File: src/rtl/fpu_mul_result_pack_if.sv
// Handshake and data bundle between the special-case select unit, the result
// packer and the downstream butterfly datapath.
interface fpu_mul_result_pack_if #(
    parameter int unsigned SIZE_EXP = 8,
    parameter int unsigned SIZE_MAN = 24
);
    logic                         i_valid;
    logic                         o_ready;
    logic                         i_sign;
    logic [SIZE_EXP+1:0]          i_exp_sum;
    logic [2*SIZE_MAN-1:0]        i_man_prod;
    logic [1:0]                   i_sel_exp;
    logic [1:0]                   i_sel_man;
    logic                         o_valid;
    logic                         i_ready;
    logic [SIZE_EXP+SIZE_MAN-1:0] o_result;
    logic                         o_overflow;
    logic                         o_underflow;

    modport slave (
        input  i_valid, i_sign, i_exp_sum, i_man_prod, i_sel_exp, i_sel_man, i_ready,
        output o_ready, o_valid, o_result, o_overflow, o_underflow
    );

    modport master (
        output i_valid, i_sign, i_exp_sum, i_man_prod, i_sel_exp, i_sel_man, i_ready,
        input  o_ready, o_valid, o_result, o_overflow, o_underflow
    );
endinterface

File: src/rtl/fpu_mul_result_pack.sv
// Final FPU multiplier stage: normalise, round-to-nearest-even, range check and
// special-value muxing into a packed IEEE-754 result, over a 2-stage pipeline.
module fpu_mul_result_pack #(
    parameter int unsigned SIZE_EXP = 8,
    parameter int unsigned SIZE_MAN = 24,
    parameter int unsigned BIAS     = 127
) (
    input logic                  i_clk,
    input logic                  i_rst_n,
    fpu_mul_result_pack_if.slave bus
);
    localparam int unsigned W  = SIZE_MAN;
    localparam int unsigned FW = SIZE_MAN - 1;
    localparam int unsigned EW = SIZE_EXP + 2;
    localparam logic signed [EW-1:0] EXP_ALL_ONES = EW'(2 ** SIZE_EXP - 1);

    if (BIAS != 2 ** (SIZE_EXP - 1) - 1) begin : g_bias_check
        $error("BIAS does not match SIZE_EXP");
    end

    logic                 s1_valid_q, s1_valid_d;
    logic [FW-1:0]        s1_frac_q, s1_frac_d;
    logic                 s1_g_q, s1_g_d;
    logic                 s1_s_q, s1_s_d;
    logic signed [EW-1:0] s1_exp_q, s1_exp_d;
    logic                 s1_sign_q, s1_sign_d;
    logic [1:0]           s1_sel_exp_q, s1_sel_exp_d;
    logic [1:0]           s1_sel_man_q, s1_sel_man_d;

    logic                       valid_q, valid_d;
    logic [SIZE_EXP+FW:0]       result_q, result_d;
    logic                       ovf_q, ovf_d;
    logic                       unf_q, unf_d;

    logic                 s2_adv;
    logic                 round_up;
    logic [FW:0]          frac_sum;
    logic signed [EW-1:0] exp_rnd;
    logic [SIZE_EXP-1:0]  exp_out;
    logic [FW-1:0]        frac_out;
    logic                 sign_out;

    assign s2_adv      = ~valid_q | bus.i_ready;
    assign bus.o_ready = ~s1_valid_q | s2_adv;

    always_comb begin
        s1_valid_d   = s1_valid_q;
        s1_frac_d    = s1_frac_q;
        s1_g_d       = s1_g_q;
        s1_s_d       = s1_s_q;
        s1_exp_d     = s1_exp_q;
        s1_sign_d    = s1_sign_q;
        s1_sel_exp_d = s1_sel_exp_q;
        s1_sel_man_d = s1_sel_man_q;
        if (bus.o_ready) begin
            s1_valid_d   = bus.i_valid;
            s1_sign_d    = bus.i_sign;
            s1_sel_exp_d = bus.i_sel_exp;
            s1_sel_man_d = bus.i_sel_man;
            if (bus.i_man_prod[2*W-1]) begin
                s1_frac_d = bus.i_man_prod[2*W-2:W];
                s1_g_d    = bus.i_man_prod[W-1];
                s1_s_d    = |bus.i_man_prod[W-2:0];
                s1_exp_d  = bus.i_exp_sum + EW'(1);
            end else begin
                s1_frac_d = bus.i_man_prod[2*W-3:W-1];
                s1_g_d    = bus.i_man_prod[W-2];
                s1_s_d    = |bus.i_man_prod[W-3:0];
                s1_exp_d  = bus.i_exp_sum;
            end
        end
    end

    always_comb begin
        round_up = s1_g_q & (s1_s_q | s1_frac_q[0]);
        frac_sum = {1'b0, s1_frac_q} + {{FW{1'b0}}, round_up};
        exp_rnd  = s1_exp_q + {{(EW-1){1'b0}}, frac_sum[FW]};
        sign_out = s1_sign_q;
        exp_out  = exp_rnd[SIZE_EXP-1:0];
        frac_out = frac_sum[FW-1:0];
        ovf_d    = 1'b0;
        unf_d    = 1'b0;
        // Range checks only apply to the computed exponent path
        unique case (s1_sel_exp_q)
            2'b00: begin
                if (!exp_rnd[EW-1] && exp_rnd >= EXP_ALL_ONES) begin
                    exp_out  = '1;
                    frac_out = '0;
                    ovf_d    = 1'b1;
                end else if (exp_rnd[EW-1] || exp_rnd == '0) begin
                    exp_out  = '0;
                    frac_out = '0;
                    unf_d    = 1'b1;
                end
            end
            2'b01:   exp_out = '0;
            2'b10:   exp_out = '1;
            default: begin
                exp_out  = '1;
                sign_out = 1'b0;
            end
        endcase
        unique case (s1_sel_man_q)
            2'b00:        ;
            2'b01, 2'b10: frac_out = '0;
            default:      frac_out = {1'b1, {(FW-1){1'b0}}};
        endcase
        valid_d  = valid_q;
        result_d = result_q;
        if (s2_adv) begin
            valid_d  = s1_valid_q;
            result_d = {sign_out, exp_out, frac_out};
        end else begin
            ovf_d = ovf_q;
            unf_d = unf_q;
        end
    end

    always_ff @(posedge i_clk or negedge i_rst_n) begin
        if (!i_rst_n) begin
            s1_valid_q   <= 1'b0;
            s1_frac_q    <= '0;
            s1_g_q       <= 1'b0;
            s1_s_q       <= 1'b0;
            s1_exp_q     <= '0;
            s1_sign_q    <= 1'b0;
            s1_sel_exp_q <= 2'b00;
            s1_sel_man_q <= 2'b00;
            valid_q      <= 1'b0;
            result_q     <= '0;
            ovf_q        <= 1'b0;
            unf_q        <= 1'b0;
        end else begin
            s1_valid_q   <= s1_valid_d;
            s1_frac_q    <= s1_frac_d;
            s1_g_q       <= s1_g_d;
            s1_s_q       <= s1_s_d;
            s1_exp_q     <= s1_exp_d;
            s1_sign_q    <= s1_sign_d;
            s1_sel_exp_q <= s1_sel_exp_d;
            s1_sel_man_q <= s1_sel_man_d;
            valid_q      <= valid_d;
            result_q     <= result_d;
            ovf_q        <= ovf_d;
            unf_q        <= unf_d;
        end
    end

    assign bus.o_valid     = valid_q;
    assign bus.o_result    = result_q;
    assign bus.o_overflow  = ovf_q;
    assign bus.o_underflow = unf_q;
endmodule
File: src/flat_wrapper.sv
// flat-port wrapper written by rule: the top's interface ports become plain ports
module fpu_mul_result_pack_flat 
#(
    parameter int unsigned SIZE_EXP = 8,
    parameter int unsigned SIZE_MAN = 24,
    parameter int unsigned BIAS     = 127
)
  (i_clk, i_rst_n, bus_i_valid, bus_i_sign, bus_i_exp_sum, bus_i_man_prod, bus_i_sel_exp, bus_i_sel_man, bus_i_ready, bus_o_ready, bus_o_valid, bus_o_result, bus_o_overflow, bus_o_underflow);
  fpu_mul_result_pack_if #(.SIZE_EXP(SIZE_EXP), .SIZE_MAN(SIZE_MAN)) bus_i ();
  input logic i_clk;
  input logic i_rst_n;
  input wire logic [$bits(bus_i.i_valid)-1:0] bus_i_valid;
  input wire logic [$bits(bus_i.i_sign)-1:0] bus_i_sign;
  input wire logic [$bits(bus_i.i_exp_sum)-1:0] bus_i_exp_sum;
  input wire logic [$bits(bus_i.i_man_prod)-1:0] bus_i_man_prod;
  input wire logic [$bits(bus_i.i_sel_exp)-1:0] bus_i_sel_exp;
  input wire logic [$bits(bus_i.i_sel_man)-1:0] bus_i_sel_man;
  input wire logic [$bits(bus_i.i_ready)-1:0] bus_i_ready;
  output wire logic [$bits(bus_i.o_ready)-1:0] bus_o_ready;
  output wire logic [$bits(bus_i.o_valid)-1:0] bus_o_valid;
  output wire logic [$bits(bus_i.o_result)-1:0] bus_o_result;
  output wire logic [$bits(bus_i.o_overflow)-1:0] bus_o_overflow;
  output wire logic [$bits(bus_i.o_underflow)-1:0] bus_o_underflow;
  assign bus_i.i_valid = bus_i_valid;
  assign bus_i.i_sign = bus_i_sign;
  assign bus_i.i_exp_sum = bus_i_exp_sum;
  assign bus_i.i_man_prod = bus_i_man_prod;
  assign bus_i.i_sel_exp = bus_i_sel_exp;
  assign bus_i.i_sel_man = bus_i_sel_man;
  assign bus_i.i_ready = bus_i_ready;
  assign bus_o_ready = bus_i.o_ready;
  assign bus_o_valid = bus_i.o_valid;
  assign bus_o_result = bus_i.o_result;
  assign bus_o_overflow = bus_i.o_overflow;
  assign bus_o_underflow = bus_i.o_underflow;
  fpu_mul_result_pack #(.SIZE_EXP(SIZE_EXP), .SIZE_MAN(SIZE_MAN), .BIAS(BIAS)) u_core (.i_clk(i_clk), .i_rst_n(i_rst_n), .bus(bus_i));
endmodule
File: config.mk
export PLATFORM = ihp-sg13g2
export DESIGN_NAME = fpu_mul_result_pack_flat
export DESIGN_NICKNAME = d
export VERILOG_FILES = /design/src/rtl/fpu_mul_result_pack_if.sv /design/src/rtl/fpu_mul_result_pack.sv /design/src/flat_wrapper.sv
export SDC_FILE = /design/constraint.sdc
export NUM_CORES = 1
export LEC_CHECK = 0
export ABC_AREA = 1
export BUFFER_PORTS_ARGS = -buffer_cell sg13g2_buf_1
export CAP_MARGIN = 20
export CORE_MARGIN = 35
export CORE_UTILIZATION = 58
export CTS_CLUSTER_DIAMETER = 40
export DETAILED_ROUTE_END_ITERATION = 7
export MAX_ROUTING_LAYER = Metal4
export PLACE_DENSITY = 0.86
export SYNTH_ARGS = -nofsm -noshare
export SYNTH_HDL_FRONTEND = slang
export SYNTH_SLANG_ARGS = --single-unit
File: constraint.sdc
create_clock -name i_clk -period 6.75 [get_ports i_clk]
set_clock_uncertainty 0.2 [all_clocks]
set_input_delay 0.3375 -clock i_clk [delete_from_list [all_inputs] [get_ports i_clk]]
set_output_delay 0.3375 -clock i_clk [all_outputs]
set_load 0.01 [all_outputs]
After elaboration in Yosys (flattened, before gate mapping)
Cells that the tools add are included.
{ "totals": {"ff_bits": 76, "inputBits": 67, "out_inout_bits": 36, "wordCells": 53} }
{ "op_classes": {"addsub": 3, "n_lt_le_gt_ge": 1, "eq_ne": 4, "muxes": 17, "bitwise_logic": 6, "n_reduce_logical": 10} }
{ "op_table": {"columns": ["op", "count"], "rows": [
  ["$mux W23", 4],
  ["$pmux W23 S2", 1],
  ["$add A23 B1 Y24", 1],
  ["$reduce_or A23 Y1", 1],
  ["$reduce_or A22 Y1", 1],
  ["$mux W8", 2],
  ["$pmux W8 S2", 1],
  ["$add A10 B1 Y10", 1],
  ["$add A10 B1 Y10 const B", 1],
  ["$ge A10 B9 Y1 const B", 1],
  ["$logic_not A10 Y1", 1],
  ["$mux W10", 1],
  ["$mux W1", 8],
  ["$eq A2 B1 Y1 const B", 2],
  ["$eq A2 B2 Y1 const B", 2],
  ["$logic_not A2 Y1", 2],
  ["$or A1 B1 Y1", 3],
  ["$reduce_or A3 Y1", 1],
  ["$not A1 Y1", 2],
  ["$reduce_or A2 Y1", 1],
  ["$and A1 B1 Y1", 1],
  ["$logic_and A1 B1 Y1", 1],
  ["$logic_not A1 Y1", 1],
  ["$logic_or A1 B1 Y1", 1]
]} }

Longest topological paths before layout
Gate-level depths: netlist of run 1.
{ "depth": {"depth_word": 10, "ltp_mapped": 23} }

Worst setup path after synthesis of run 1
No wires, ideal clock.
{ "synth_timing": {"path_kind": "reg-to-reg", "from": "register u_core.s1_g_q", "to": "register u_core.result_q[2], in the netlist u_core.bus.o_result[2]", "setup_ps": 118, "arrival_time_ps": 2870, "path_slack_ps": 3562, "path_stages_with_launch": 22, "cell_sequence": "dfrbpq_1 > nand2_2 > nor3_2 > nand4_1 > nor3_2 > nand4_1 > nor3_2 > nand4_1 > nor3_2 > nand4_1 > buf_4 > nor3_2 > nand3_1 > nor2_2 > nand3_1 > nand2_2 > nand2_2 > nor2b_2 > nor3_2 > buf_8 > nand3_1 > nand2_1"} }
{ "synth_via": {"elab_chain_cells": 9, "elab_cells_between_ends": 12} }
{ "synth_rtl": {"columns": ["item", "line", "rtl"], "rows": [
  ["from (decl)", "fpu_mul_result_pack.sv:23", "logic s1_g_q, s1_g_d;"],
  ["from (signal assigned)", "fpu_mul_result_pack.sv:136", "s1_g_q <= s1_g_d;"],
  ["$and A1 B1 Y1 (*)", "fpu_mul_result_pack.sv:75", "round_up = s1_g_q & (s1_s_q | s1_frac_q[0]);"],
  ["$add A23 B1 Y24 (*)", "fpu_mul_result_pack.sv:76", "frac_sum = {1'b0, s1_frac_q} + {{FW{1'b0}}, round_up};"],
  ["branches (longest 5 deep; another with $add A10 B1 Y10)", null, null],
  ["$mux W23 (*)", "fpu_mul_result_pack.sv:84", "unique case (s1_sel_exp_q)"],
  ["$pmux W23 S2 (*)", "fpu_mul_result_pack.sv:103", "unique case (s1_sel_man_q)"],
  ["to (signal assigned)", "fpu_mul_result_pack.sv:143", "result_q <= result_d;"],
  ["to (decl)", "fpu_mul_result_pack.sv:31", "logic [SIZE_EXP+FW:0] result_q, result_d;"]
]} }
Mark *: on every way between the ends.
A chain may end at the register's enable or synchronous reset.

Worst setup path in the final report of run 1
{ "layout_timing": {"from": "register u_core.s1_g_q", "to": "register u_core.result_q[11], in the netlist u_core.bus.o_result[11]"} }
The elaborated chain is that of the path after synthesis.

==> results.yml, run 1 <==
clock_network:
  clock_tree.root_cell: "buf_4"
  cts_max_level: 4
  numCtsBuffers: 17
  post-cts-setup-buffers: 0
  post_cts_resized: 0
  clock_sinks: 76
  clock_latency_ps: 330
  clk_pin_slew_worst_paths_ps: 30
  cts_tree: "done"
  cts_buffer_depth: 2
place:
  io_buffers: 102
  gp_congestion: 0.702
  hpwlAfterDp_mm: 13.7
synth:
  synth.largest_area_cell: "dfrbpq_1"
  synth.most_common_cell: "nand2_1"
  synthFlopType: "dfrbpq_1"
  netlist_area_sq_mm: 0.00751
  synth_seq_cells: 76
  synth_top_area_share: 0.496
  synth_cell_types: 28
  seq_area_frac_synth: 0.496
  synthCells: 513
  ys_warn_count: 1
  synth_commonest_cells: "nand2_1, dfrbpq_1, o21ai_1, inv_1"
  yosys-top-cells-area: "dfrbpq_1, nand2_1, o21ai_1"
  avgSynthCellArea_sq_um: 14.6
  synth_nets: 580
flow_run:
  cap_viol_max_count: 0
timing:
  period_share: 0.655
  relSlewSlack: 0.853
  drv_slew: 0
  drv_fanout: 1
  fmax_mhz: 226
  fin_crit_ps: 4420
  finalSetupViolCount: 0
  tightest_slew_ps: 369
  setup-tns-final_ps: 0
  rsz0062_at_grt: "false"
  finalHoldViolCount: 0
hold_path:
  whs_path_depth: 3
  min_path_type: "in -> reg"
  holdPathEnd: "u_core.s1_frac_q[1]"
  min_from: "bus_i_man_prod[24]"
drt:
  via_count: 3825
  antenna_left: 0
  first_iter_violations: 218
  viasPerCell: 5.81
  drc: 0
  wirelength_mm: 16.6
  wl_per_cell_um: 25.2
  dr.pass1.iters: 5
final_layout:
  fillers: 633
  drive_gt1_frac: 0.0502
  n_antenna_cell: 0
  syn_to_final_growth_pct: 17.4
  fin_util: 0.707
  nets: 723
floorplanning:
  die_h_um: 184
  taps: 0
  die_w_um: 184
  core_sq_mm: 0.0125
  ioPinCount: 103
  start_util: 0.602
  dieArea_sq_mm: 0.0338
  num_rows: 29
power:
  powerDensity_mw_per_mm2: 127
  power.leakage_nw: 273
  vdd_drop_max_mv: 1.48
global_routing:
  overflow: 0
  grt_max_degree: 17
  antenna_found_initial: 0
  grt_pass1_vias: 3873
  grt_usage: 0.0912
  grt_pass1_wl_mm: 25.4
setup_path:
  crit_arrival_ps: 4440
  crit_fanout: 8
  timing.rr.start: "u_core.s1_g_q"
  criticalPathCategory: "reg -> reg"
  r2r_cells: 21
  cp-end-kind: "flop"
  r2r_slack_ps: 2330
  start_kind: "flop"
  required_ps: 6760
  timing.rr.end: "u_core.bus.o_result[11]"
run_status:
  outcome: "finished with violations"
  violations: "fanout limit"
-- area by class of cell --
type / instances / area (sq um) / area share
clock buffer: 17 / 392 / 0.0444
clock inverter: 4 / 21.8 / 0.00247
inverter: 54 / 296 / 0.0335
multi-input combinational: 359 / 3260 / 0.369
sequential: 76 / 3720 / 0.422
timing repair buffer: 148 / 1130 / 0.128
-- where the power goes --
part,switching (mW),internal [mW]
registers,0.0236,0.664
logic,0.0805,0.0544
clock network,0.116,0.180
total,0.220,0.899
-- logic make-up (layout without fill, tap and decap cells) --
logic type | after synthesis | after routing | share of synthesized area
flops | 76 | 76 | 0.496
simple gates | 257 | 257 | 0.291
xor+xnor | 18 | 18 | 0.0348
mux | 5 | 5 | 0.0121
compound gates | 79 | 79 | 0.0961
buf+inv | 78 | 223 | 0.0708
-- per-stage QoR --
stage          cells  power (mW)  cell area, sq um  hold WS (ps)  setup WS [ps]
2_1_floorplan    513       0.769              7510          67.5           3560
3_3_place_gp     631       0.819              8310          80.0           2830
3_5_place_dp     631       0.826              8310          81.4           2440
4_1_cts          658        1.12              8820          17.0           2420
5_1_grt          658        1.16              8820          12.8           1830
6_report         658        1.12              8820          30.5           2330
-- worst max path at each step --
| stage | start | endpoint | slack (ps) |
|---|---|---|---|
| 2_1_floorplan | u_core.s1_g_q | u_core.bus.o_result[2] | 3560 |
| 3_3_place_gp | u_core.s1_g_q | u_core.bus.o_result[8] | 2830 |
| 3_5_place_dp | u_core.s1_g_q | u_core.bus.o_result[10] | 2440 |
| 4_1_cts | u_core.s1_g_q | u_core.bus.o_result[10] | 2420 |
| 6_report | u_core.s1_g_q | u_core.bus.o_result[11] | 2330 |
| 5_1_grt | u_core.s1_g_q | u_core.bus.o_result[10] | 1830 |
-- registers in the layout (all words and copies together) (netlist names) --
| register | count |
|---|---|
| u_core.bus.o_result | 32 |
| u_core.s1_s_q | 1 |
| u_core.s1_sign_q | 1 |
| u_core.s1_sel_man_q | 2 |
| u_core.s1_frac_q | 23 |
| u_core.bus.o_overflow | 1 |
| u_core.s1_sel_exp_q | 2 |
| u_core.s1_g_q | 1 |
| u_core.bus.o_valid | 1 |
| u_core.bus.o_underflow | 1 |
| u_core.s1_exp_q | 10 |
| u_core.s1_valid_q | 1 |
-- repair_timing --
item                                   CTS  global route
hold buffers                             6             0
setup endpoints to repair                0             0
endpoints found under the hold margin    6             0
-- per-layer routing --
metal	wire (um)	vias to the layer above	global-route usage
Metal4	505	0	0.000259
Metal1	-	2008	-
Metal3	7560	111	0.106
Metal5	0	-	-
Metal2	8510	1706	0.163
-- worst max-delay path: stages (launching register included) --
cell,delay (ps)
dfrbpq_1,210
nand2_2,100
nor3_2,160
nand4_1,280
nor3_2,190
nand4_1,280
nor3_2,190
nand4_1,280
nor3_2,300
nand4_1,400
nor3_2,230
nand3_1,230
nor2_2,120
nand3_1,130
nand2_2,70
nand2_2,40
nor2b_2,100
nor3_2,220
buf_1,220
buf_1,190
nand3_1,110
nand2_1,50
-- cell usage in the layout, fill, tap and decap left out, types with 2 or more instances in the layout --
master         instances
nand2_2                6
buf_1                142
nand3b_1               2
nor2b_1               19
xor2_1                 3
nand3_1               42
nor2_1                42
dfrbpq_1              76
inv_1                 57
mux2_1                 5
nor4_1                 6
xnor2_1               15
buf_8                 16
a21oi_1               20
nor3_2                 7
nand2_1               95
dlygate4sd3_1          6
o21ai_1               58
nand4_1                5
or2_1                  2
and2_1                 3
nand2b_1              24
Note: power is estimated with default switching activity, not from simulation.
==> run 2, diff against run 1 <==
--- a/config.mk
+++ b/config.mk
@@ -9,11 +9,11 @@
 export BUFFER_PORTS_ARGS = -buffer_cell sg13g2_buf_1
 export CAP_MARGIN = 20
 export CORE_MARGIN = 35
-export CORE_UTILIZATION = 58
+export CORE_UTILIZATION = 50
 export CTS_CLUSTER_DIAMETER = 40
 export DETAILED_ROUTE_END_ITERATION = 7
 export MAX_ROUTING_LAYER = Metal4
-export PLACE_DENSITY = 0.86
+export PLACE_DENSITY = 0.79
 export SYNTH_ARGS = -nofsm -noshare
 export SYNTH_HDL_FRONTEND = slang
 export SYNTH_SLANG_ARGS = --single-unit
==> constraint.sdc (replaced) <==
create_clock -name i_clk -period 3.8 [get_ports i_clk]
set_clock_uncertainty 0.2 [all_clocks]
set_input_delay 0.19 -clock i_clk [delete_from_list [all_inputs] [get_ports i_clk]]
set_output_delay 0.19 -clock i_clk [all_outputs]
set_load 0.01 [all_outputs]
==> results.yml, run 2 (synthesis results as in run 1) <==
floorplanning:
  ioPinCount: 103
  taps: 0
  dieArea_sq_mm: 0.0371
  die_h_um: 193
  core_sq_mm: 0.0143
  start_util: 0.524
  die_w_um: 193
  num_rows: 31
drt:
  metal4_length_um: 582
  antenna_left: 0
  viasPerCell: 5.57
  wl_per_cell_um: 24.9
  dr.pass1.iters: 6
  routedLengthmetal2_mm: 9.35
  wirelength_mm: 18.0
  first_iter_violations: 229
  wl_metal3_mm: 8.10
  drc: 0
  via_count: 4037
final_layout:
  syn_to_final_growth_pct: 30.8
  final_common_cell: "buf_1"
  fillers: 697
  n_antenna_cell: 0
  stdcell_area_sq_mm: 0.00982
  nets: 790
  regArea_sq_mm: 0.00372
  multi_input_area_sq_mm: 0.00326
  fin_cells: 725
  drive_gt1_frac: 0.0510
  largest_register_ffs: 32
  mostFrequentLayoutCells: "buf_1, nand2_1, dfrbpq_1"
timing:
  fin_crit_ps: 3550
  drv_slew: 0
  tightest_slew_ps: 348
  finalSetupViolCount: 0
  drv_fanout: 1
  timing.hold.ws_ps: 3.73
  period_share: 0.934
  relSlewSlack: 0.861
  setup_ws_ps: 250
  fmax_mhz: 282
  finalHoldViolCount: 0
place:
  io_buffers: 102
  hpwlAfterDp_mm: 13.9
  gp_congestion: 0.695
  place_area_sq_mm: 0.00832
  dp_cells: 632
  post-place-ws_ps: 119
global_routing:
  grt_max_degree: 17
  overflow: 0
  grt_pass1_vias: 4176
  grt_pass1_wl_mm: 27.7
  grt_usage: 0.0907
  antenna_found_initial: 0
clock_network:
  cts_max_level: 4
  clk_pin_slew_worst_paths_ps: 40
  clock_latency_ps: 330
  cts_tree: "done"
  clock_sinks: 76
  clock_tree.root_cell: "buf_4"
  cts_buffer_depth: 2
  numCtsBuffers: 17
  post_cts_resized: 0
setup_path:
  cp-end-kind: "flop"
  required_ps: 3810
  start_kind: "flop"
  crit_arrival_ps: 3560
  r2r_cells: 22
  criticalPathCategory: "reg -> reg"
  startpoint: "u_core.s1_frac_q[0]"
  timing.rr.start: "u_core.s1_frac_q[0]"
  crit_fanout: 8
power:
  internal_power_mw: 1.63
  p_comb_frac: 0.139
  powerDensity_mw_per_mm2: 207
  pwr-share-clk: 0.260
  switchingPower_mw: 0.401
  power.leakage_nw: 353
  swShare: 0.197
  vdd_drop_max_mv: 3.92
  seq_power_share: 0.601
flow_run:
  cap_viol_max_count: 0
hold_path:
  min_path_type: "in -> reg"
  whs_path_depth: 4
  min_from: "bus_i_man_prod[47]"
run_status:
  violations: "fanout limit"
  outcome: "finished with violations"
## run 2: cell count changes in the layout (fill, tap and decap cells not counted), sizes merged
| cell | previous run | this run |
|---|---|---|
| dlygate4sd3 | 6 | 62 |
| buf | 159 | 170 |
## run 2: cell type report
cell class / count / share of cell area
clock buffer: 17 / 0.0399
clock inverter: 4 / 0.00222
inverter: 54 / 0.0301
multi-input combinational: 359 / 0.331
sequential: 76 / 0.379
timing repair buffer: 215 / 0.217
## run 2: metal layers
metal,GRT usage,share of wire,vias to the layer above
Metal1,-,-,2134
Metal2,0.161,0.52,1812
Metal3,0.106,0.45,91
Metal4,0.000830,0.032,0
Metal5,-,0,-
## run 2: final timing paths
kind                                            to  slack (ps)
max                         u_core.bus.o_result[4]         250
min in group asynchronous  u_core.bus.o_result[31]          30
min reg2reg                 u_core.bus.o_result[6]         100
min                             u_core.s1_exp_q[0]           4
max in group asynchronous            u_core.s1_g_q        2580
max reg2reg                 u_core.bus.o_result[4]         250
## run 2: repair_timing
| action | 4_1_cts | 5_1_grt |
|---|---|---|
| setup buffers | 0 | 10 |
| endpoints found under the hold margin | 43 | 0 |
| endpoints found under the setup margin | 0 | 30 |
| hold buffers | 62 | 0 |
## run 2: stage by stage
step                total power [mW]  utilization  TNS (ps)
floorplan                       1.37            -         0
CTS                             2.04        0.679         0
global placement                1.46        0.580         0
global route                    2.11        0.685     -11.7
detailed placement              1.47        0.580         0
finish                          2.03        0.685         0
## run 2: worst max-delay path: stages, from the launching register on
cell and delay [ps]:
dfrbpq_1 210, nand2_2 100, nor3_2 150, nand4_1 200
nor3_2 160, nand4_1 130, buf_2 120, nor3_2 140
nand4_1 270, nor3_2 140, nand4_1 180, nor3_2 170
nand3_1 130, buf_4 110, buf_1 80, xnor2_1 130
nor2_1 90, nand3_1 240, nand2_2 70, nand2_2 110
buf_1 170, nand3_1 70, nand2_1 50
## run 2: power groups by stage
stage                     combinational, mW  sequential (mW)  clock [mW]
after floorplan                       0.136             1.23           0
after global placement                0.231             1.23           0
after detailed placement              0.237             1.23           0
after CTS                             0.281             1.22       0.536
after global routing                  0.317             1.23       0.566
final                                 0.283             1.22       0.528
